===== config.mk =====
export PLATFORM = ihp-sg13g2
export DESIGN_NAME = wb_cmd_master_flat
export DESIGN_NICKNAME = d
export VERILOG_FILES = /design/src/rtl/wb_cmd_master_pkg.sv /design/src/rtl/wb_cmd_master_if.sv /design/src/rtl/wb_cmd_master_timeout_cnt.sv /design/src/rtl/wb_cmd_master.sv /design/src/flat_wrapper.sv
export SDC_FILE = /design/constraint.sdc
export NUM_CORES = 1
export LEC_CHECK = 0
export BUFFER_PORTS_ARGS = -buffer_cell sg13g2_buf_2
export CAP_MARGIN = 20
export CORE_MARGIN = 20
export CORE_UTILIZATION = 43
export DETAILED_ROUTE_END_ITERATION = 10
export GPL_ROUTABILITY_DRIVEN = 0
export GPL_TIMING_DRIVEN = 0
export PLACE_DENSITY = 0.73
export SLEW_MARGIN = 20
export SYNTH_ARGS = -nofsm -noshare
export SYNTH_HDL_FRONTEND = slang
export SYNTH_SLANG_ARGS = --single-unit

===== constraint.sdc =====
create_clock -name wb_clk_i -period 0.9 [get_ports wb_clk_i]
set_input_delay 0.09 -clock wb_clk_i [delete_from_list [all_inputs] [get_ports wb_clk_i]]
set_output_delay 0.09 -clock wb_clk_i [all_outputs]
set_load 0.01 [all_outputs]

===== src/rtl/wb_cmd_master_pkg.sv =====
// Shared types and constants for the Wishbone command master.
// The optional timeout path is selected by the WB_CMD_MASTER_TIMEOUT_EN macro.
package wb_cmd_pkg;

    typedef enum logic [1:0] {
        ST_IDLE = 2'd0,
        ST_BUS  = 2'd1,
        ST_RESP = 2'd2
    } state_e;

    // Bus cycles without ack before a transfer is abandoned
    localparam int unsigned DEF_TIMEOUT = 255;

    // Response codes carried on rsp_err
    localparam logic RSP_OK  = 1'b0;
    localparam logic RSP_TMO = 1'b1;

    // Byte-enable width for a given data width
    function automatic int sel_w(input int data_w);
        return data_w / 8;
    endfunction

endpackage


===== src/rtl/wb_cmd_master_if.sv =====
// Command/response channel plus Wishbone master bus, bundled for the
// wb_cmd_master port list. "master" is the block's view, "slave" the
// view of whatever drives commands and answers the bus.
interface wb_cmd_master_if #(
    parameter int ADDR_W = 32,
    parameter int DATA_W = 32
);
    import wb_cmd_pkg::*;

    localparam int SEL_W = sel_w(DATA_W);

    logic              cmd_valid;
    logic              cmd_ready;
    logic              cmd_we;
    logic [ADDR_W-1:0] cmd_adr;
    logic [DATA_W-1:0] cmd_dat;
    logic [SEL_W-1:0]  cmd_sel;

    logic              rsp_valid;
    logic              rsp_ready;
    logic [DATA_W-1:0] rsp_dat;
    logic              rsp_err;

    logic              wbm_cyc_o;
    logic              wbm_stb_o;
    logic              wbm_we_o;
    logic [ADDR_W-1:0] wbm_adr_o;
    logic [DATA_W-1:0] wbm_dat_o;
    logic [SEL_W-1:0]  wbm_sel_o;
    logic [DATA_W-1:0] wbm_dat_i;
    logic              wbm_ack_i;

    modport master (
        input  cmd_valid, cmd_we, cmd_adr, cmd_dat, cmd_sel, rsp_ready,
               wbm_dat_i, wbm_ack_i,
        output cmd_ready, rsp_valid, rsp_dat, rsp_err,
               wbm_cyc_o, wbm_stb_o, wbm_we_o, wbm_adr_o, wbm_dat_o, wbm_sel_o
    );

    modport slave (
        output cmd_valid, cmd_we, cmd_adr, cmd_dat, cmd_sel, rsp_ready,
               wbm_dat_i, wbm_ack_i,
        input  cmd_ready, rsp_valid, rsp_dat, rsp_err,
               wbm_cyc_o, wbm_stb_o, wbm_we_o, wbm_adr_o, wbm_dat_o, wbm_sel_o
    );

endinterface


===== src/rtl/wb_cmd_master_timeout_cnt.sv =====
// Bus-cycle watchdog: cleared when a command is accepted, counts while
// enabled, and flags the terminal count TERM-1 so the owner sees exactly
// TERM enabled cycles before tc. Used only with WB_CMD_MASTER_TIMEOUT_EN.
module wb_timeout_cnt
    import wb_cmd_pkg::*;
#(
    parameter int unsigned TERM = DEF_TIMEOUT
) (
    input  logic clk,
    input  logic rst,
    input  logic clr,
    input  logic en,
    output logic tc
);

    logic [15:0] cnt_q, cnt_d;

    assign tc = (cnt_q == 16'(TERM - 1));

    // Next count: clear wins, then hold at terminal count
    always_comb begin
        cnt_d = cnt_q;
        if (clr) begin
            cnt_d = '0;
        end else if (en && !tc) begin
            cnt_d = cnt_q + 16'd1;
        end
    end

    // Count register
    always_ff @(posedge clk) begin
        if (rst) begin
            cnt_q <= '0;
        end else begin
            cnt_q <= cnt_d;
        end
    end

endmodule


===== src/rtl/wb_cmd_master.sv =====
// Wishbone classic single-transfer master: takes one command at a time,
// runs it on the bus and returns read data or an error on a held response.
// Define WB_CMD_MASTER_TIMEOUT_EN to add the no-ack abort path.
module wb_cmd_master
    import wb_cmd_pkg::*;
#(
    parameter int          ADDR_W  = 32,
    parameter int          DATA_W  = 32,
    parameter int unsigned TIMEOUT = DEF_TIMEOUT
) (
    input  logic           wb_clk_i,
    input  logic           wb_rst_i,
    wb_cmd_master_if.master bus
);

    localparam int SEL_W = sel_w(DATA_W);

    state_e            state_q, state_d;
    logic              ready_q, ready_d;
    logic              cyc_q, cyc_d;
    logic              we_q, we_d;
    logic [ADDR_W-1:0] adr_q, adr_d;
    logic [DATA_W-1:0] dat_q, dat_d;
    logic [SEL_W-1:0]  sel_q, sel_d;
    logic              rsp_valid_q, rsp_valid_d;
    logic [DATA_W-1:0] rsp_dat_q, rsp_dat_d;
    logic              rsp_err_q, rsp_err_d;
    logic [15:0]       xfer_cnt_q, xfer_cnt_d;
    logic [7:0]        err_cnt_q, err_cnt_d;

    logic accept;
    logic tmo_hit;

    // ready_q is only ever set while IDLE, so it alone qualifies acceptance
    assign accept = ready_q && bus.cmd_valid;

`ifdef WB_CMD_MASTER_TIMEOUT_EN
    wb_timeout_cnt #(.TERM(TIMEOUT)) u_timeout_cnt (
        .clk (wb_clk_i),
        .rst (wb_rst_i),
        .clr (accept),
        .en  (state_q == ST_BUS),
        .tc  (tmo_hit)
    );
`else
    assign tmo_hit = 1'b0;
    logic [15:0] unused_timeout;
    assign unused_timeout = 16'(TIMEOUT);
`endif

    assign bus.cmd_ready = ready_q;
    assign bus.wbm_cyc_o = cyc_q;
    assign bus.wbm_stb_o = cyc_q;
    assign bus.wbm_we_o  = we_q;
    assign bus.wbm_adr_o = adr_q;
    assign bus.wbm_dat_o = dat_q;
    assign bus.wbm_sel_o = sel_q;
    assign bus.rsp_valid = rsp_valid_q;
    assign bus.rsp_dat   = rsp_dat_q;
    assign bus.rsp_err   = rsp_err_q;

    // Next state and next values of every registered output
    always_comb begin
        state_d     = state_q;
        cyc_d       = cyc_q;
        we_d        = we_q;
        adr_d       = adr_q;
        dat_d       = dat_q;
        sel_d       = sel_q;
        rsp_valid_d = rsp_valid_q;
        rsp_dat_d   = rsp_dat_q;
        rsp_err_d   = rsp_err_q;
        xfer_cnt_d  = xfer_cnt_q;
        err_cnt_d   = err_cnt_q;

        case (state_q)
            ST_IDLE: begin
                if (accept) begin
                    state_d = ST_BUS;
                    cyc_d   = 1'b1;
                    we_d    = bus.cmd_we;
                    adr_d   = bus.cmd_adr;
                    dat_d   = bus.cmd_dat;
                    sel_d   = bus.cmd_sel;
                end
            end
            ST_BUS: begin
                // Ack is checked first so a late ack on the terminal cycle still completes
                if (bus.wbm_ack_i) begin
                    state_d     = ST_RESP;
                    cyc_d       = 1'b0;
                    rsp_valid_d = 1'b1;
                    rsp_dat_d   = we_q ? '0 : bus.wbm_dat_i;
                    rsp_err_d   = RSP_OK;
                    xfer_cnt_d  = xfer_cnt_q + 16'd1;
                end else if (tmo_hit) begin
                    state_d     = ST_RESP;
                    cyc_d       = 1'b0;
                    rsp_valid_d = 1'b1;
                    rsp_dat_d   = '0;
                    rsp_err_d   = RSP_TMO;
                    xfer_cnt_d  = xfer_cnt_q + 16'd1;
                    if (err_cnt_q != 8'hFF) begin
                        err_cnt_d = err_cnt_q + 8'd1;
                    end
                end
            end
            ST_RESP: begin
                if (bus.rsp_ready) begin
                    state_d     = ST_IDLE;
                    rsp_valid_d = 1'b0;
                end
            end
            default: begin
                state_d = ST_IDLE;
                cyc_d   = 1'b0;
            end
        endcase

        // Registered decode of the next state; low through reset and the cycle after
        ready_d = (state_d == ST_IDLE);
    end

    // State and output registers; reset also drops any pending response
    always_ff @(posedge wb_clk_i) begin
        if (wb_rst_i) begin
            state_q     <= ST_IDLE;
            ready_q     <= 1'b0;
            cyc_q       <= 1'b0;
            we_q        <= 1'b0;
            adr_q       <= '0;
            dat_q       <= '0;
            sel_q       <= '0;
            rsp_valid_q <= 1'b0;
            rsp_dat_q   <= '0;
            rsp_err_q   <= 1'b0;
            xfer_cnt_q  <= '0;
            err_cnt_q   <= '0;
        end else begin
            state_q     <= state_d;
            ready_q     <= ready_d;
            cyc_q       <= cyc_d;
            we_q        <= we_d;
            adr_q       <= adr_d;
            dat_q       <= dat_d;
            sel_q       <= sel_d;
            rsp_valid_q <= rsp_valid_d;
            rsp_dat_q   <= rsp_dat_d;
            rsp_err_q   <= rsp_err_d;
            xfer_cnt_q  <= xfer_cnt_d;
            err_cnt_q   <= err_cnt_d;
        end
    end

endmodule


===== src/flat_wrapper.sv =====
// flat-port wrapper written by rule: the top's interface ports become plain ports
module wb_cmd_master_flat import wb_cmd_pkg::*;
#(
    parameter int          ADDR_W  = 32,
    parameter int          DATA_W  = 32,
    parameter int unsigned TIMEOUT = DEF_TIMEOUT
)
  (wb_clk_i, wb_rst_i, bus_cmd_valid, bus_cmd_we, bus_cmd_adr, bus_cmd_dat, bus_cmd_sel, bus_rsp_ready, bus_wbm_dat_i, bus_wbm_ack_i, bus_cmd_ready, bus_rsp_valid, bus_rsp_dat, bus_rsp_err, bus_wbm_cyc_o, bus_wbm_stb_o, bus_wbm_we_o, bus_wbm_adr_o, bus_wbm_dat_o, bus_wbm_sel_o);
  wb_cmd_master_if #(.ADDR_W(ADDR_W), .DATA_W(DATA_W)) bus_i ();
  input  logic wb_clk_i;
  input  logic wb_rst_i;
  input wire logic [$bits(bus_i.cmd_valid)-1:0] bus_cmd_valid;
  input wire logic [$bits(bus_i.cmd_we)-1:0] bus_cmd_we;
  input wire logic [$bits(bus_i.cmd_adr)-1:0] bus_cmd_adr;
  input wire logic [$bits(bus_i.cmd_dat)-1:0] bus_cmd_dat;
  input wire logic [$bits(bus_i.cmd_sel)-1:0] bus_cmd_sel;
  input wire logic [$bits(bus_i.rsp_ready)-1:0] bus_rsp_ready;
  input wire logic [$bits(bus_i.wbm_dat_i)-1:0] bus_wbm_dat_i;
  input wire logic [$bits(bus_i.wbm_ack_i)-1:0] bus_wbm_ack_i;
  output wire logic [$bits(bus_i.cmd_ready)-1:0] bus_cmd_ready;
  output wire logic [$bits(bus_i.rsp_valid)-1:0] bus_rsp_valid;
  output wire logic [$bits(bus_i.rsp_dat)-1:0] bus_rsp_dat;
  output wire logic [$bits(bus_i.rsp_err)-1:0] bus_rsp_err;
  output wire logic [$bits(bus_i.wbm_cyc_o)-1:0] bus_wbm_cyc_o;
  output wire logic [$bits(bus_i.wbm_stb_o)-1:0] bus_wbm_stb_o;
  output wire logic [$bits(bus_i.wbm_we_o)-1:0] bus_wbm_we_o;
  output wire logic [$bits(bus_i.wbm_adr_o)-1:0] bus_wbm_adr_o;
  output wire logic [$bits(bus_i.wbm_dat_o)-1:0] bus_wbm_dat_o;
  output wire logic [$bits(bus_i.wbm_sel_o)-1:0] bus_wbm_sel_o;
  assign bus_i.cmd_valid = bus_cmd_valid;
  assign bus_i.cmd_we = bus_cmd_we;
  assign bus_i.cmd_adr = bus_cmd_adr;
  assign bus_i.cmd_dat = bus_cmd_dat;
  assign bus_i.cmd_sel = bus_cmd_sel;
  assign bus_i.rsp_ready = bus_rsp_ready;
  assign bus_i.wbm_dat_i = bus_wbm_dat_i;
  assign bus_i.wbm_ack_i = bus_wbm_ack_i;
  assign bus_cmd_ready = bus_i.cmd_ready;
  assign bus_rsp_valid = bus_i.rsp_valid;
  assign bus_rsp_dat = bus_i.rsp_dat;
  assign bus_rsp_err = bus_i.rsp_err;
  assign bus_wbm_cyc_o = bus_i.wbm_cyc_o;
  assign bus_wbm_stb_o = bus_i.wbm_stb_o;
  assign bus_wbm_we_o = bus_i.wbm_we_o;
  assign bus_wbm_adr_o = bus_i.wbm_adr_o;
  assign bus_wbm_dat_o = bus_i.wbm_dat_o;
  assign bus_wbm_sel_o = bus_i.wbm_sel_o;
  wb_cmd_master #(.ADDR_W(ADDR_W), .DATA_W(DATA_W), .TIMEOUT(TIMEOUT)) u_core (.wb_clk_i(wb_clk_i), .wb_rst_i(wb_rst_i), .bus(bus_i));
endmodule

===== ihp-sg13g2_excerpts/config.mk =====
# Some lines of ihp-sg13g2/config.mk
# The design's config.mk overrides what is set with ?=.
export DONT_USE_CELLS += \
sg13g2_lgcp_1 \
sg13g2_sighold \
sg13g2_slgcp_1 \
sg13g2_dfrbp_2
export IO_PLACER_V ?= Metal2
export IO_PLACER_H ?= Metal3
export MIN_ROUTING_LAYER    ?= Metal2
export MAX_ROUTING_LAYER    ?= Metal5

===== ihp-sg13g2_excerpts/tech.lef =====
# Some lines of ihp-sg13g2/lef/sg13g2_tech.lef
LAYER Metal2
  TYPE ROUTING ;
  DIRECTION VERTICAL ;
  PITCH 0.48 ;
  WIDTH 0.20 ;
END Metal2
LAYER Metal3
  TYPE ROUTING ;
  DIRECTION HORIZONTAL ;
  PITCH 0.42 ;
  WIDTH 0.20 ;
END Metal3
LAYER Metal4
  TYPE ROUTING ;
  DIRECTION VERTICAL ;
  PITCH 0.48 ;
  WIDTH 0.20 ;
END Metal4
LAYER Metal5
  TYPE ROUTING ;
  DIRECTION HORIZONTAL ;
  PITCH 0.42 ;
  WIDTH 0.20 ;
END Metal5
# Some lines of ihp-sg13g2/lef/sg13g2_stdcell.lef
SITE CoreSite
  CLASS CORE ;
  SIZE 0.48 BY 3.78 ;
END CoreSite

===== ihp-sg13g2_excerpts/setRC.tcl =====
# Some lines of ihp-sg13g2/setRC.tcl
# kohm/um and pF/um, for estimates until the routed wires are extracted.
set_layer_rc -layer Metal2 -resistance 2.53519E-03 -capacitance 1.69121E-04
set_layer_rc -layer Metal3 -resistance 1.54329E-03 -capacitance 1.82832E-04
set_layer_rc -layer Metal4 -resistance 6.31424E-04 -capacitance 1.66454E-04
set_layer_rc -layer Metal5 -resistance 6.84051E-04 -capacitance 8.57431E-05
set_wire_rc -signal -resistance 2.07259E-03 -capacitance 1.73072E-04
set_wire_rc -clock -resistance 2.48603E-03 -capacitance 1.44812E-04

===== ihp-sg13g2_excerpts/cells.lib =====
/* An excerpt, not the whole library; the values are those that the flow read. Cells: for some kinds
   of gate, the type with the most total area after synthesis of the first run. Some cells of the
   worst setup path after synthesis of the first run are included. Delay tables are given for some
   arcs of that path, cut to the rows and columns near its slews and loads. Of an arc's conditions,
   only those that set its delay on the path are kept. Everything else is left out. */
/* ihp-sg13g2/lib/sg13g2_stdcell_typ_1p20V_25C.lib */
library (sg13g2_stdcell_typ_1p20V_25C) {
  delay_model : table_lookup;
  capacitive_load_unit (1,pf);
  leakage_power_unit : "1pW";
  time_unit : "1ns";
  voltage_unit : "1V";
  nom_temperature : 25;
  nom_voltage : 1.2;
  operating_conditions (sg13g2_stdcell_typ_1p20V_25C) {
    process : 1;
    temperature : 25;
    voltage : 1.2;
  }
  lu_table_template (TIMING_DELAY_7x7ds1) {
    variable_1 : input_net_transition;
    variable_2 : total_output_net_capacitance;
  }
  cell (sg13g2_and3_1) {
    area : 12.7008;
    pin (X) {
      direction : "output";
      function : "(A*B*C)";
      timing () {
        related_pin : "C";
        timing_sense : positive_unate;
        timing_type : combinational;
        cell_rise (TIMING_DELAY_7x7ds1) {
          index_1 ("0.0186, 0.0966");
          index_2 ("0.001, 0.0234");
          values ( \
            "0.102966, 0.178324", \
            "0.132, 0.208011" \
          );
        }
      }
    }
    pin (A) {
      direction : "input";
      capacitance : 0.00253572;
      rise_capacitance : 0.0025286;
      fall_capacitance : 0.00254283;
    }
    pin (B) {
      direction : "input";
      capacitance : 0.00251441;
      rise_capacitance : 0.00255653;
      fall_capacitance : 0.00247229;
    }
    pin (C) {
      direction : "input";
      capacitance : 0.00252248;
      rise_capacitance : 0.00257661;
      fall_capacitance : 0.00246835;
    }
  }
  cell (sg13g2_buf_16) {
    area : 45.36;
    pin (X) {
      direction : "output";
      function : "A";
      timing () {
        related_pin : "A";
        timing_sense : positive_unate;
        timing_type : combinational;
        cell_rise (TIMING_DELAY_7x7ds1) {
          index_1 ("0.0186, 0.0966, 0.174");
          index_2 ("0.001, 0.3744, 0.624");
          values ( \
            "0.0559696, 0.129942, 0.174003", \
            "0.09361, 0.168776, 0.212744", \
            "0.118026, 0.195208, 0.238981" \
          );
        }
      }
    }
    pin (A) {
      direction : "input";
      capacitance : 0.0170499;
      rise_capacitance : 0.0173358;
      fall_capacitance : 0.016764;
    }
  }
  cell (sg13g2_buf_8) {
    area : 23.5872;
    pin (X) {
      direction : "output";
      function : "A";
      timing () {
        related_pin : "A";
        timing_sense : positive_unate;
        timing_type : combinational;
        cell_rise (TIMING_DELAY_7x7ds1) {
          index_1 ("0.0186, 0.0966");
          index_2 ("0.001, 0.1872");
          values ( \
            "0.0558704, 0.128711", \
            "0.0936785, 0.167695" \
          );
        }
        cell_fall (TIMING_DELAY_7x7ds1) {
          index_1 ("0.0186, 0.0966");
          index_2 ("0.001, 0.1872");
          values ( \
            "0.0630408, 0.128584", \
            "0.100198, 0.166951" \
          );
        }
      }
    }
    pin (A) {
      direction : "input";
      capacitance : 0.00856578;
      rise_capacitance : 0.00870885;
      fall_capacitance : 0.00842272;
    }
  }
  cell (sg13g2_dfrbpq_1) {
    area : 48.9888;
    cell_leakage_power : 510.516;
    pin (Q) {
      direction : "output";
      function : "IQ";
      timing () {
        related_pin : "CLK";
        timing_sense : non_unate;
        timing_type : rising_edge;
        cell_fall (TIMING_DELAY_7x7ds1) {
          index_1 ("0.0186, 0.0966");
          index_2 ("0.001, 0.0234");
          values ( \
            "0.154285, 0.209118", \
            "0.191894, 0.246853" \
          );
        }
      }
    }
    pin (CLK) {
      direction : "input";
      capacitance : 0.00276968;
      rise_capacitance : 0.00296935;
      fall_capacitance : 0.00253673;
    }
    pin (D) {
      direction : "input";
      capacitance : 0.00141962;
      rise_capacitance : 0.00140953;
      fall_capacitance : 0.00142972;
    }
    pin (RESET_B) {
      direction : "input";
      capacitance : 0.00508666;
      rise_capacitance : 0.00509659;
      fall_capacitance : 0.00507838;
    }
    ff (IQ,IQN) {
      clear : "RESET_B'";
      clocked_on : "CLK";
      next_state : "D";
    }
  }
  cell (sg13g2_mux2_1) {
    area : 18.144;
    cell_leakage_power : 246.339;
    pin (X) {
      direction : "output";
      function : "(!S*A0)+(S*A1)";
      timing () {
        related_pin : "S";
        timing_sense : negative_unate;
        timing_type : combinational;
        when : "(A0 * !A1)";
        cell_fall (TIMING_DELAY_7x7ds1) {
          index_1 ("0.0186, 0.0966");
          index_2 ("0.001, 0.0234, 0.039");
          values ( \
            "0.138607, 0.204684, 0.240811", \
            "0.171992, 0.237997, 0.274246" \
          );
        }
      }
    }
    pin (A0) {
      direction : "input";
      capacitance : 0.00278055;
      rise_capacitance : 0.00282301;
      fall_capacitance : 0.00273808;
    }
    pin (A1) {
      direction : "input";
      capacitance : 0.00288461;
      rise_capacitance : 0.0029269;
      fall_capacitance : 0.00284232;
    }
    pin (S) {
      direction : "input";
      capacitance : 0.00505031;
      rise_capacitance : 0.00509659;
      fall_capacitance : 0.00500403;
    }
  }
  cell (sg13g2_nor2_2) {
    area : 10.8864;
    pin (Y) {
      direction : "output";
      function : "!(A+B)";
      timing () {
        related_pin : "B";
        timing_sense : negative_unate;
        timing_type : combinational;
        cell_rise (TIMING_DELAY_7x7ds1) {
          index_1 ("0.0186, 0.0966");
          index_2 ("0.001, 0.0234");
          values ( \
            "0.0310609, 0.0993172", \
            "0.0515849, 0.133242" \
          );
        }
      }
    }
    pin (A) {
      direction : "input";
      capacitance : 0.00580332;
      rise_capacitance : 0.0057576;
      fall_capacitance : 0.00584904;
    }
    pin (B) {
      direction : "input";
      capacitance : 0.00560432;
      rise_capacitance : 0.00575112;
      fall_capacitance : 0.00545751;
    }
  }
  cell (sg13g2_nor2b_1) {
    area : 9.072;
    cell_leakage_power : 130.258;
    pin (Y) {
      direction : "output";
      function : "!(A+!B_N)";
    }
    pin (A) {
      direction : "input";
      capacitance : 0.00292348;
      rise_capacitance : 0.00299738;
      fall_capacitance : 0.00284958;
    }
    pin (B_N) {
      direction : "input";
      capacitance : 0.00226593;
      rise_capacitance : 0.00229613;
      fall_capacitance : 0.00223574;
    }
  }
}

Use of the excerpt's cells after synthesis of the first run.
Cells by type: dfrbpq_1 (number 106, area of all instances 5192.8 um^2); nor2b_1 (number 140, area of all instances 1270.1 um^2); mux2_1 (number 60, area of all instances 1088.6 um^2); buf_8 (number 10, area of all instances 235.9 um^2); buf_16 (number 2, area of all instances 90.7 um^2); and3_1 (number 2, area of all instances 25.4 um^2); nor2_2 (number 1, area of all instances 10.9 um^2); types not in the excerpt (15) (number 157, area of all instances 1480.6 um^2); total (number 478, area of all instances 9395.0 um^2).

Slew, load and delay along the worst setup path after synthesis of the first run. OpenSTA, ideal clock, no wires.

Path kind: register to register. Launch clock arrival: 0.0000 ns.

Arcs: dfrbpq_1 (pins CLK to Q, edge in and out rise to fall, input transition 0.0000 ns, load capacitance 0.0084 pF, cell delay 0.1635 ns, output arrival 0.1635 ns); buf_8 (pins A to X, edge in and out fall to fall, input transition 0.0358 ns, load capacitance 0.0217 pF, cell delay 0.0785 ns, output arrival 0.2420 ns); nor2_2 (pins B to Y, edge in and out fall to rise, input transition 0.0243 ns, load capacitance 0.0057 pF, cell delay 0.0470 ns, output arrival 0.2890 ns); and3_1 (pins C to X, edge in and out rise to rise, input transition 0.0461 ns, load capacitance 0.0087 pF, cell delay 0.1392 ns, output arrival 0.4282 ns); buf_8 (pins A to X, edge in and out rise to rise, input transition 0.0546 ns, load capacitance 0.0609 pF, cell delay 0.0969 ns, output arrival 0.5252 ns); buf_16 (pins A to X, edge in and out rise to rise, input transition 0.0446 ns, load capacitance 0.0631 pF, cell delay 0.0809 ns, output arrival 0.6061 ns); buf_16 (pins A to X, edge in and out rise to rise, input transition 0.0306 ns, load capacitance 0.0510 pF, cell delay 0.0717 ns, output arrival 0.6778 ns); mux2_1 (pins S to X, edge in and out rise to fall, input transition 0.0271 ns, load capacitance 0.0014 pF, cell delay 0.1435 ns, output arrival 0.8213 ns).

Arrival: 0.8213 ns. Required time: 0.7782 ns. Slack: -0.0431 ns.

==> summary.txt, run 1 <==
Placement
  – HPWL after detailed placement: 18400 um
  – Area of placed instances: around 12000 sq um
  – Placed instance count: 830
  – Buffers on Ports: 208

Global route
  – Gr ovfl total: 0
  – Largest net degree at the start of global routing: 17
  – Total GRT Usage: under 10%
  – Vias in the first global route: 5058
  – First-pass GRT wire length: approximately 36000 um
  – Initial antenna violation count: 0

Detailed routing
  – Per-cell routed wire length: 26.9 um
  – Vias/cell: just over 5
  – DRT iter0 DRCs: about 230
  – Metal3 wire len: around 11000 um
  – Metal4 WL: about 540 um
  – Drt total wl: 24500 um
  – Final ANT Viol Nets: 0
  – DR DRC count: 0
  – Via count: ~4600
  – Length of routed wiring on Metal2: around 13000 um
  – 1st-pass router iterations: 4

Clock tree
  – Depth of the CTS H-tree: 4
  – CTS Buf Count: 17
  – Clock buffer depth: 2
  – CTS sink count: ~110
  – CTS tree: done
  – CTS clk-pin slew, worst paths: about 0.03 ns
  – Worst skew pair latency: 0.30 ns
  – Clock root buffer: buf_8

Worst hold path
  – Hold Crit Start: bus_cmd_valid
  – Hold Crit Class: in2reg

Timing
  – Final worst setup slack: -0.130 ns
  – Final period utilization: 114%
  – F_max: slightly below 1000 MHz
  – Slew HR: between 90% and 100%
  – Setup tns final: -6.93 ns
  – Final Max Slew Viols: 0
  – Crit path time final: just over 1 ns
  – Hold WS: around 0.024 ns
  – RSZ-0062 raised after global routing: true
  – Setup Skew: a little under 0.009 ns
  – Final setup violation count: 92
  – Max-fanout violation count: 1
  – Worst Tran Pin Value: ~0.21 ns
  – Final hold vios: 0

Floorplanning
  – Die height: about 190 um
  – DIE WIDTH: 188 um
  – Initial Utilization: 44.4%
  – Die ar.: ~35000 sq um
  – # IOs: ~210
  – # Taps: 0
  – Row count: 38
  – Core footprint: about 21000 sq um

Critical path
  – CP startpoint: u_core.state_q[1]$_SDFF_PP0_
  – Crit start category: flop
  – CP Class: reg2reg
  – Worst Path Arrival: 1.21 ns
  – Crit end category: flop
  – RR Startpoint: u_core.state_q[1]$_SDFF_PP0_
  – CP required: around 1.1 ns
  – CP max FO: 8

Cells and area
  – Fraction of layout instances using a drive strength above 1: approximately two fifths
  – Ant diodes: 0
  – Final cell count without fillers: a little over 900
  – Area Overhead vs Synth: 56.7%
  – Commonest non-fill, non-tap cells in the layout: buf_2 (232), nor2b_1 (139), tiehi (106)
  – Final Cell Area: approximately 15000 sq um
  – Most common cell after layout, fill and taps aside: buf_2
  – Nets@finish: 1012

Synthesis
  – Commonest register cell after synthesis: dfrbpq_1
  – Synth area leader: dfrbpq_1
  – YS warnings: 1
  – Post-synth cell types: 22
  – Cells taking the most area after synthesis: dfrbpq_1 (55%), nor2b_1 (14%), mux2_1 (12%), nand4_1 (3.7%), a21oi_1 (3.5%)
  – Mapped Area: between 9000 and 10000 sq um
  – Avg Cell Area, Syn: ~20 sq um
  – Sequential share of the synthesized area: 55.3%
  – Post-synth top area share: roughly 55%
  – Seq cells post-synth: around 110
  – Cells after Synth: roughly 480

Pwr
  – Power per cell area: around 840 nW/um^2
  – P_leak: about 0.54 uW
  – VDD IR max: around 0.031 V

Outcome
  – Outcome: complete, but fails checks
  – Failing checks: fanout limit, setup timing

Flow run
  – Max Cap Violations: 0
==> synth_stat cells, types with 2 or more instances <==
master	n
mux2_1	60
and3_1	2
buf_16	2
nand2_1	35
mux2_2	9
buf_2	14
dfrbpq_1	106
o21ai_1	2
buf_1	19
nor2_1	2
a21oi_1	36
nand4_1	32
buf_8	10
nor2b_1	140
nand2b_1	2
==> layer usage <==
metal	share of wire [%]	track usage, %
Metal2	55	23.2
Metal3	43	14.1
Metal4	2.2	0.113
Metal5	0	0
==> worst max-delay path, stage by stage (launching register included) <==
cell,delay [ns]
dfrbpq_2,0.20
nor2_2,0.06
and3_1,0.14
buf_8,0.10
buf_16,0.07
buf_16,0.06
buf_16,0.06
buf_16,0.07
mux2_1,0.15
==> cell type report <==
type                       instances  area [sq um]
buffer                            44           670
inverter                           1          7.26
clock buffer                      17           749
multi-input combinational        323          3810
tie                              107           777
clock inverter                     6          32.7
fill                             937          6440
timing repair buffer             306          3480
sequential                       106          5200
==> per-stage QoR <==
step	power [uW]	setup WS, ns	utilization [%]
global route	12700	-0.161	69.6
detailed placement	7940	-0.715	58.2
global placement	7870	-0.0888	56.9
floorplan	7460	-0.0397	-
finish	12300	-0.130	69.6
CTS	12300	-0.132	66.9
==> power by group <==
part           internal (uW)  switching [uW]  total [uW]
clock network           2680            1380        4060
registers               6660            71.3        6730
logic                    931             590        1520
total                  10300            2040       12300
==> logic make-up after synthesis <==
group	share of synthesized area, %
buffers and inverters	6.51
other	0.154
AND/OR/NAND/NOR	20.9
multiplexers	13.5
flip-flops	55.3
AO/OA/AOI/OAI	3.67
==> flip-flops by register name, indices dropped and copies added (netlist names) <==
name / count
u_core.bus.rsp_dat: 32
u_core.bus.wbm_adr_o: 32
u_core.bus.rsp_valid: 1
u_core.bus.wbm_we_o: 1
u_core.bus.wbm_cyc_o: 1
u_core.bus.wbm_dat_o: 32
u_core.state_q: 2
u_core.bus.wbm_sel_o: 4
u_core.bus.cmd_ready: 1
==> path summary, 6_finish.rpt <==
kind / endpoint / slack (ns) / depth (start not counted)
max: u_core.bus.wbm_dat_o[8]$_SDFFE_PP0P_ / -0.13 / 8
min: u_core.state_q[0]$_SDFF_PP0_ / 0.02 / 3
max reg2reg: u_core.bus.wbm_dat_o[8]$_SDFFE_PP0P_ / -0.13 / 8
min reg2reg: u_core.bus.rsp_dat[11]$_SDFFE_PP0P_ / 0.29 / 2
==> what timing repair did <==
item | CTS | global route
hold buffers | 33 | 0
pin swaps | 2 | 15
setup endpoints to repair | 99 | 97
hold endpoints to repair | 32 | 0
gates resized for setup | 50 | 88
gates cloned | 0 | 0
setup buffers | 20 | 7
(Power assumes the default switching activity.)
==> run 2, diff against run 1 <==
--- a/config.mk
+++ b/config.mk
@@ -12,7 +12,7 @@
 export DETAILED_ROUTE_END_ITERATION = 10
 export GPL_ROUTABILITY_DRIVEN = 0
 export GPL_TIMING_DRIVEN = 0
-export PLACE_DENSITY = 0.73
+export PLACE_DENSITY = 0.75
 export SLEW_MARGIN = 20
 export SYNTH_ARGS = -nofsm -noshare
 export SYNTH_HDL_FRONTEND = slang
==> run 2 against run 1 <==
Against the previous run: the run still ends with fanout limit, setup timing unresolved; clock power about the same; worst hold slack better by 0.018 ns; clock skew down 0.0048 ns; fmax down 2.7%; flip-flop and latch count unchanged; critical path depth up 1; utilization up 0.23 points; first-iteration DRC count up 23%; routed wire length up 4.2%; critical path type unchanged; critical endpoint is now u_core.bus.rsp_dat[15]$_SDFFE_PP0P_; largest power group unchanged.
==> summary.txt, run 2 (synthesis gave the netlist of run 1 again) <==
Clock tree
  – CTS clk-pin slew, worst paths: about 0.030 ns
  – CTS tree: done
  – Depth of the CTS H-tree: 4
  – CTS Buf Count: 17
  – Worst skew pair latency: 0.30 ns
  – Clock root buffer: buf_8
  – CTS sink count: about 110
  – Clock buffer depth: 2

Timing
  – Final hold vios: 0
  – Worst Tran Pin Value: ~0.24 ns
  – RSZ-0062 raised after global routing: true
  – Slew HR: 90.3%
  – Max-fanout violation count: 1
  – F_max: between 900 and 1000 MHz
  – Final Max Slew Viols: 0
  – Crit path time final: approximately 1.1 ns
  – Final setup violation count: 99
  – Final worst setup slack: -0.159 ns
  – Setup Skew: between 0.003 and 0.004 ns
  – Final period utilization: 118%

Outcome
  – Outcome: complete, but fails checks
  – Failing checks: fanout limit, setup timing

Pwr
  – VDD IR max: about 0.016 V
  – P_leak: about 0.54 uW
  – Power per cell area: 832 nW/um^2

Detailed routing
  – Final ANT Viol Nets: 0
  – Vias/cell: about 5
  – Drt total wl: between 20000 and 30000 um
  – Via count: roughly 4700
  – 1st-pass router iterations: 4
  – Per-cell routed wire length: around 28 um
  – DR DRC count: 0
  – DRT iter0 DRCs: roughly 290

Floorplanning
  – Initial Utilization: 44.4%
  – Row count: 38
  – Die ar.: ~35000 sq um
  – # Taps: 0
  – Core footprint: approximately 21000 sq um
  – # IOs: between 200 and 250
  – Die height: 188 um
  – DIE WIDTH: approximately 190 um

Cells and area
  – Commonest non-fill, non-tap cells in the layout: buf_2 (229), nor2b_1 (139), tiehi (106)
  – Register area: a little over 5000 sq um
  – Area Overhead vs Synth: 57.2%
  – Most common cell after layout, fill and taps aside: buf_2
  – Final cell count without fillers: around 910
  – Fraction of layout instances using a drive strength above 1: 38.5%
  – Nets@finish: roughly 1000
  – Multi-input logic area: 3820 sq um
  – Ant diodes: 0
  – Filler cell count: 923

Critical path
  – CP required: around 1.1 ns
  – Worst Path Arrival: approximately 1.2 ns
  – Crit end category: flop
  – RR Startpoint: u_core.state_q[1]$_SDFF_PP0_
  – CP startpoint: u_core.state_q[1]$_SDFF_PP0_
  – Crit start category: flop
  – CP Class: reg2reg
  – CP max FO: 8

Global route
  – Largest net degree at the start of global routing: 17
  – Total GRT Usage: approximately 9%
  – Vias in the first global route: 5031
  – First-pass GRT wire length: around 37000 um
  – Initial antenna violation count: 0
  – Gr ovfl total: 0

Worst hold path
  – Hold Crit Start: bus_cmd_valid
  – Hold Crit Class: in2reg

Placement
  – Buffers on Ports: 208
  – Place WS: -0.710 ns
  – HPWL after detailed placement: 18600 um
  – Placed instance count: 830

Flow run
  – Max Cap Violations: 0
[run 2: cell types whose count changed in the layout (fill, tap and decap cells not counted), sizes merged]
cell and delta:
dlygate4sd3 -1, buf +2
[run 2: cell type report]
cell class / count / area share [%]
Buffer: 41 / 4.32
Clock buffer: 17 / 5.07
Clock inverter: 6 / 0.221
Inverter: 1 / 0.0491
Multi-Input combinational cell: 323 / 25.8
Sequential cell: 106 / 35.2
Tie cell: 107 / 5.26
Timing Repair Buffer: 310 / 24.1
[run 2: worst max-delay path, cell delays in order, from the launching register on]
cell and delay, ns:
dfrbpq_2 0.21, buf_8 0.08, buf_1 0.07, nand3b_1 0.08, buf_4 0.13, buf_8 0.08
buf_16 0.07, buf_16 0.07, nand2_2 0.05, a21oi_2 0.08
[run 2: path summary, 6_finish.rpt]
kind	end	slack [ns]	cells past startpoint
max reg2reg	u_core.bus.rsp_dat[15]$_SDFFE_PP0P_	-0.16	9
min reg2reg	u_core.bus.rsp_dat[11]$_SDFFE_PP0P_	0.29	2
max	u_core.bus.rsp_dat[15]$_SDFFE_PP0P_	-0.16	9
min	u_core.state_q[0]$_SDFF_PP0_	0.04	3
[run 2: through the flow]
step | setup TNS [ns] | util (%) | hold WS [ns] | instance area [sq um] | total power (uW)
floorplan | -0.397 | - | 0.208 | 10200 | 7460
CTS | -9.34 | 66.8 | 0.0134 | 14100 | 12200
global placement | -3.19 | 56.9 | 0.277 | 12000 | 7870
finish | -10.27 | 69.8 | 0.0413 | 14800 | 12300
detailed placement | -33.01 | 58.2 | 0.281 | 12300 | 7940
global route | -14.82 | 69.8 | 0.0274 | 14800 | 12600
[run 2: power breakdown]
part	switching, uW	total (uW)	internal (uW)
combinational	596	1510	916
sequential	72.8	6730	6660
clock	1370	4050	2680
[run 2: routing by layer]
metal / vias to the layer above / wire (um) / GRT usage, %
Metal1: 2440 / - / -
Metal3: 87 / 10600 / 13.9
Metal2: 2133 / 14300 / 23.6
Metal4: 0 / 636 / 0.515
Metal5: - / 0 / 0
[run 2: what timing repair did]
item / CTS / global route
endpoints found under the hold margin: 32 / 0
hold buffers: 32 / 0
setup endpoints to repair: 99 / 102
gates resized for setup: 56 / 87
pin swaps: 4 / 25
setup buffers: 23 / 11
==> run 3, diff against run 2 <==
--- a/config.mk
+++ b/config.mk
@@ -8,11 +8,11 @@
 export BUFFER_PORTS_ARGS = -buffer_cell sg13g2_buf_2
 export CAP_MARGIN = 20
 export CORE_MARGIN = 20
-export CORE_UTILIZATION = 43
+export CORE_UTILIZATION = 25
 export DETAILED_ROUTE_END_ITERATION = 10
 export GPL_ROUTABILITY_DRIVEN = 0
 export GPL_TIMING_DRIVEN = 0
-export PLACE_DENSITY = 0.75
+export PLACE_DENSITY = 0.48
 export SLEW_MARGIN = 20
 export SYNTH_ARGS = -nofsm -noshare
 export SYNTH_HDL_FRONTEND = slang
==> run 3 against run 2 <==
Against the previous run: the run still ends with fanout limit, setup timing unresolved; first-iteration DRC count fell by 53%; worst hold slack got worse by 0.0098 ns; final cell count rose by 0.88%; non-clock buffer count rose by 8; via count fell by 3.9%; clock skew barely moved; final area fell by 0.60%; fmax rose by 1.2%; flip-flop and latch count did not move.
==> summary.txt, run 3 (synthesis gave the netlist of run 1 again) <==
Pwr
  – Register share of total power: a little over half
  – Sw Ratio: ~17%
  – P_leak: 1.48 uW
  – Pwr Total: between 10000 and 15000 uW
  – Power per cell area: about 840 nW/um^2
  – Clock power share: between 30 and 40%
  – P_sw: just over 2000 uW
  – Logic gate share of total power: ~12%
  – VDD IR max: 0.0166 V
  – Int Pwr: 10300 uW

Floorplanning
  – Die height: around 230 um
  – Core footprint: ~37000 sq um
  – DIE WIDTH: 234 um
  – Die ar.: between 50000 and 60000 sq um
  – Row count: 50
  – # Taps: 0
  – Initial Utilization: roughly a quarter
  – # IOs: approximately 210

Detailed routing
  – Final ANT Viol Nets: 0
  – DRT iter0 DRCs: about 130
  – Drt total wl: roughly 25000 um
  – 1st-pass router iterations: 4
  – DR DRC count: 0
  – Via count: ~4500
  – Vias/cell: around 5
  – Per-cell routed wire length: around 28 um

Global route
  – First-pass GRT wire length: approximately 37000 um
  – Gr ovfl total: 0
  – Largest net degree at the start of global routing: 17
  – Initial antenna violation count: 0
  – Total GRT Usage: slightly above 6%
  – Vias in the first global route: just over 5000

Cells and area
  – Area Overhead vs Synth: 56.3%
  – Fraction of layout instances using a drive strength above 1: a little over a third
  – Register area: 5200 sq um
  – Ant diodes: 0
  – Nets@finish: 1021
  – Most common cell after layout, fill and taps aside: buf_2
  – Final cell count without fillers: about 900
  – Post-layout util: roughly two fifths
  – Multi-input logic area: 3710 sq um
  – Filler cell count: between 2000 and 2500
  – Commonest non-fill, non-tap cells in the layout: buf_2 (241), nor2b_1 (139), tiehi (106)

Critical path
  – Worst reg-to-reg path cell count: 10
  – CP Cell Sequence: buf_2 -> buf_2 -> nand3b_1 -> buf_2 -> buf_2 -> buf_8 -> buf_16 -> buf_16 -> nand2_1 -> a21oi_1
  – Reg2reg setup slack: -0.15 ns
  – Worst Path Arrival: around 1.2 ns
  – RR Startpoint: u_core.state_q[1]$_SDFF_PP0_
  – Crit end category: flop
  – Worst Path Buf+Inv: 7
  – CP required: about 1.1 ns
  – CP max FO: 8
  – CP most frequent cell: buf_2
  – Crit start category: flop
  – CP Class: reg2reg
  – Reg2reg end: u_core.bus.rsp_dat[24]$_SDFFE_PP0P_
  – Crit. path cell count: 10
  – CP max stage cell: dfrbpq_2
  – CP peak stage delay: 0.19 ns
  – Crit-path leading delay family: buffers and inverters

Timing
  – Final Max Slew Viols: 0
  – Crit path time final: about 1.0 ns
  – Setup tns final: -8.13 ns
  – RSZ-0062 raised after global routing: true
  – Final setup violation count: 96
  – Final hold vios: 0
  – Worst Tran Pin Value: around 0.27 ns
  – Slew HR: between 80% and 90%
  – Final worst setup slack: -0.147 ns
  – Final period utilization: 116%
  – F_max: ~960 MHz
  – Max-fanout violation count: 1
  – Setup Skew: roughly 0.0036 ns

Placement
  – Buffers on Ports: between 200 and 250
  – HPWL after detailed placement: about 20000 um
  – Placed instance count: 830

Clock tree
  – Clock root buffer: buf_8
  – CTS sink count: approximately 110
  – CTS tree: done
  – Worst skew pair latency: roughly 0.30 ns
  – CTS clk-pin slew, worst paths: ~0.030 ns
  – Clock buffer depth: 2
  – Depth of the CTS H-tree: 4
  – CTS Buf Count: 17

Worst hold path
  – Hold Crit Start: bus_rsp_ready
  – Hold path depth: 3
  – Worst Hold End: u_core.state_q[1]$_SDFF_PP0_
  – Hold Crit Class: in2reg

Outcome
  – Failing checks: fanout limit, setup timing
  – Outcome: complete, but fails checks

Flow run
  – Max Cap Violations: 0
-- run 3: changes by cell type in the layout (fill, tap and decap cells not counted), moves of 3 or more --
cell and change:
a21oi_1 +15, buf_1 -3, nand2_1 +8, buf_2 +12, a21oi_2 -15, nand2_2 -8
-- run 3: metrics by stage --
step	area [sq um]	hold WS [ns]	setup slack (ns)
6_report	14700	0.0316	-0.147
3_5_place_dp	12300	0.277	-0.827
3_3_place_gp	12000	0.279	-0.159
2_1_floorplan	10200	0.208	-0.0397
5_1_grt	14700	0.0162	-0.206
4_1_cts	14600	0.0109	-0.168
-- run 3: cell type report --
class / count / share of cell area [%]
Clock buffer: 17 / 5.10
Inverter: 1 / 0.0371
Sequential cell: 106 / 35.4
Tie cell: 107 / 5.29
Clock inverter: 6 / 0.222
Timing Repair Buffer: 318 / 24.8
Buffer: 41 / 3.87
Multi-Input combinational cell: 323 / 25.2
-- run 3: layer usage --
metal | vias to the layer above | wire [um] | global-route usage [%]
Metal5 | - | 10 | 0
Metal4 | 2 | 82 | 0
Metal3 | 15 | 12100 | 10.6
Metal2 | 2007 | 13200 | 14.5
Metal1 | 2456 | - | -
-- run 3: how the worst max path moves through the flow --
stage	endpoint	startpoint	slack, ns
2_1_floorplan	u_core.bus.wbm_dat_o[10]$_SDFFE_PP0P_	u_core.state_q[1]$_SDFF_PP0_	-0.04
3_3_place_gp	u_core.bus.wbm_dat_o[6]$_SDFFE_PP0P_	u_core.state_q[1]$_SDFF_PP0_	-0.16
3_5_place_dp	u_core.bus.wbm_dat_o[3]$_SDFFE_PP0P_	u_core.state_q[1]$_SDFF_PP0_	-0.83
4_1_cts	u_core.bus.wbm_dat_o[3]$_SDFFE_PP0P_	u_core.state_q[1]$_SDFF_PP0_	-0.17
5_1_grt	u_core.bus.rsp_dat[25]$_SDFFE_PP0P_	u_core.state_q[1]$_SDFF_PP0_	-0.21
6_report	u_core.bus.rsp_dat[24]$_SDFFE_PP0P_	u_core.state_q[1]$_SDFF_PP0_	-0.15
-- run 3: power groups by stage --
stage	combinational, uW	sequential (uW)	clock (uW)
floorplan	649	6810	0
global placement	1150	6770	0
detailed placement	1190	6780	0
CTS	1490	6720	4270
global route	1630	6730	4430
finish	1500	6720	4120
-- run 3: timing repair --
| action | in CTS | in global routing |
|---|---|---|
| hold endpoints to repair | 33 | 0 |
| endpoints found under the setup margin | 100 | 104 |
| hold buffers | 34 | 0 |
| pin swaps | 12 | 11 |
| gates resized for setup | 108 | 26 |
| setup buffers | 31 | 8 |
-- run 3: worst register-to-register path: stages (launching register included) --
cell and delay, ns:
dfrbpq_2 0.19, buf_2 0.08, buf_2 0.08, nand3b_1 0.09
buf_2 0.10, buf_2 0.08, buf_8 0.08, buf_16 0.07
buf_16 0.07, nand2_1 0.04, a21oi_1 0.05
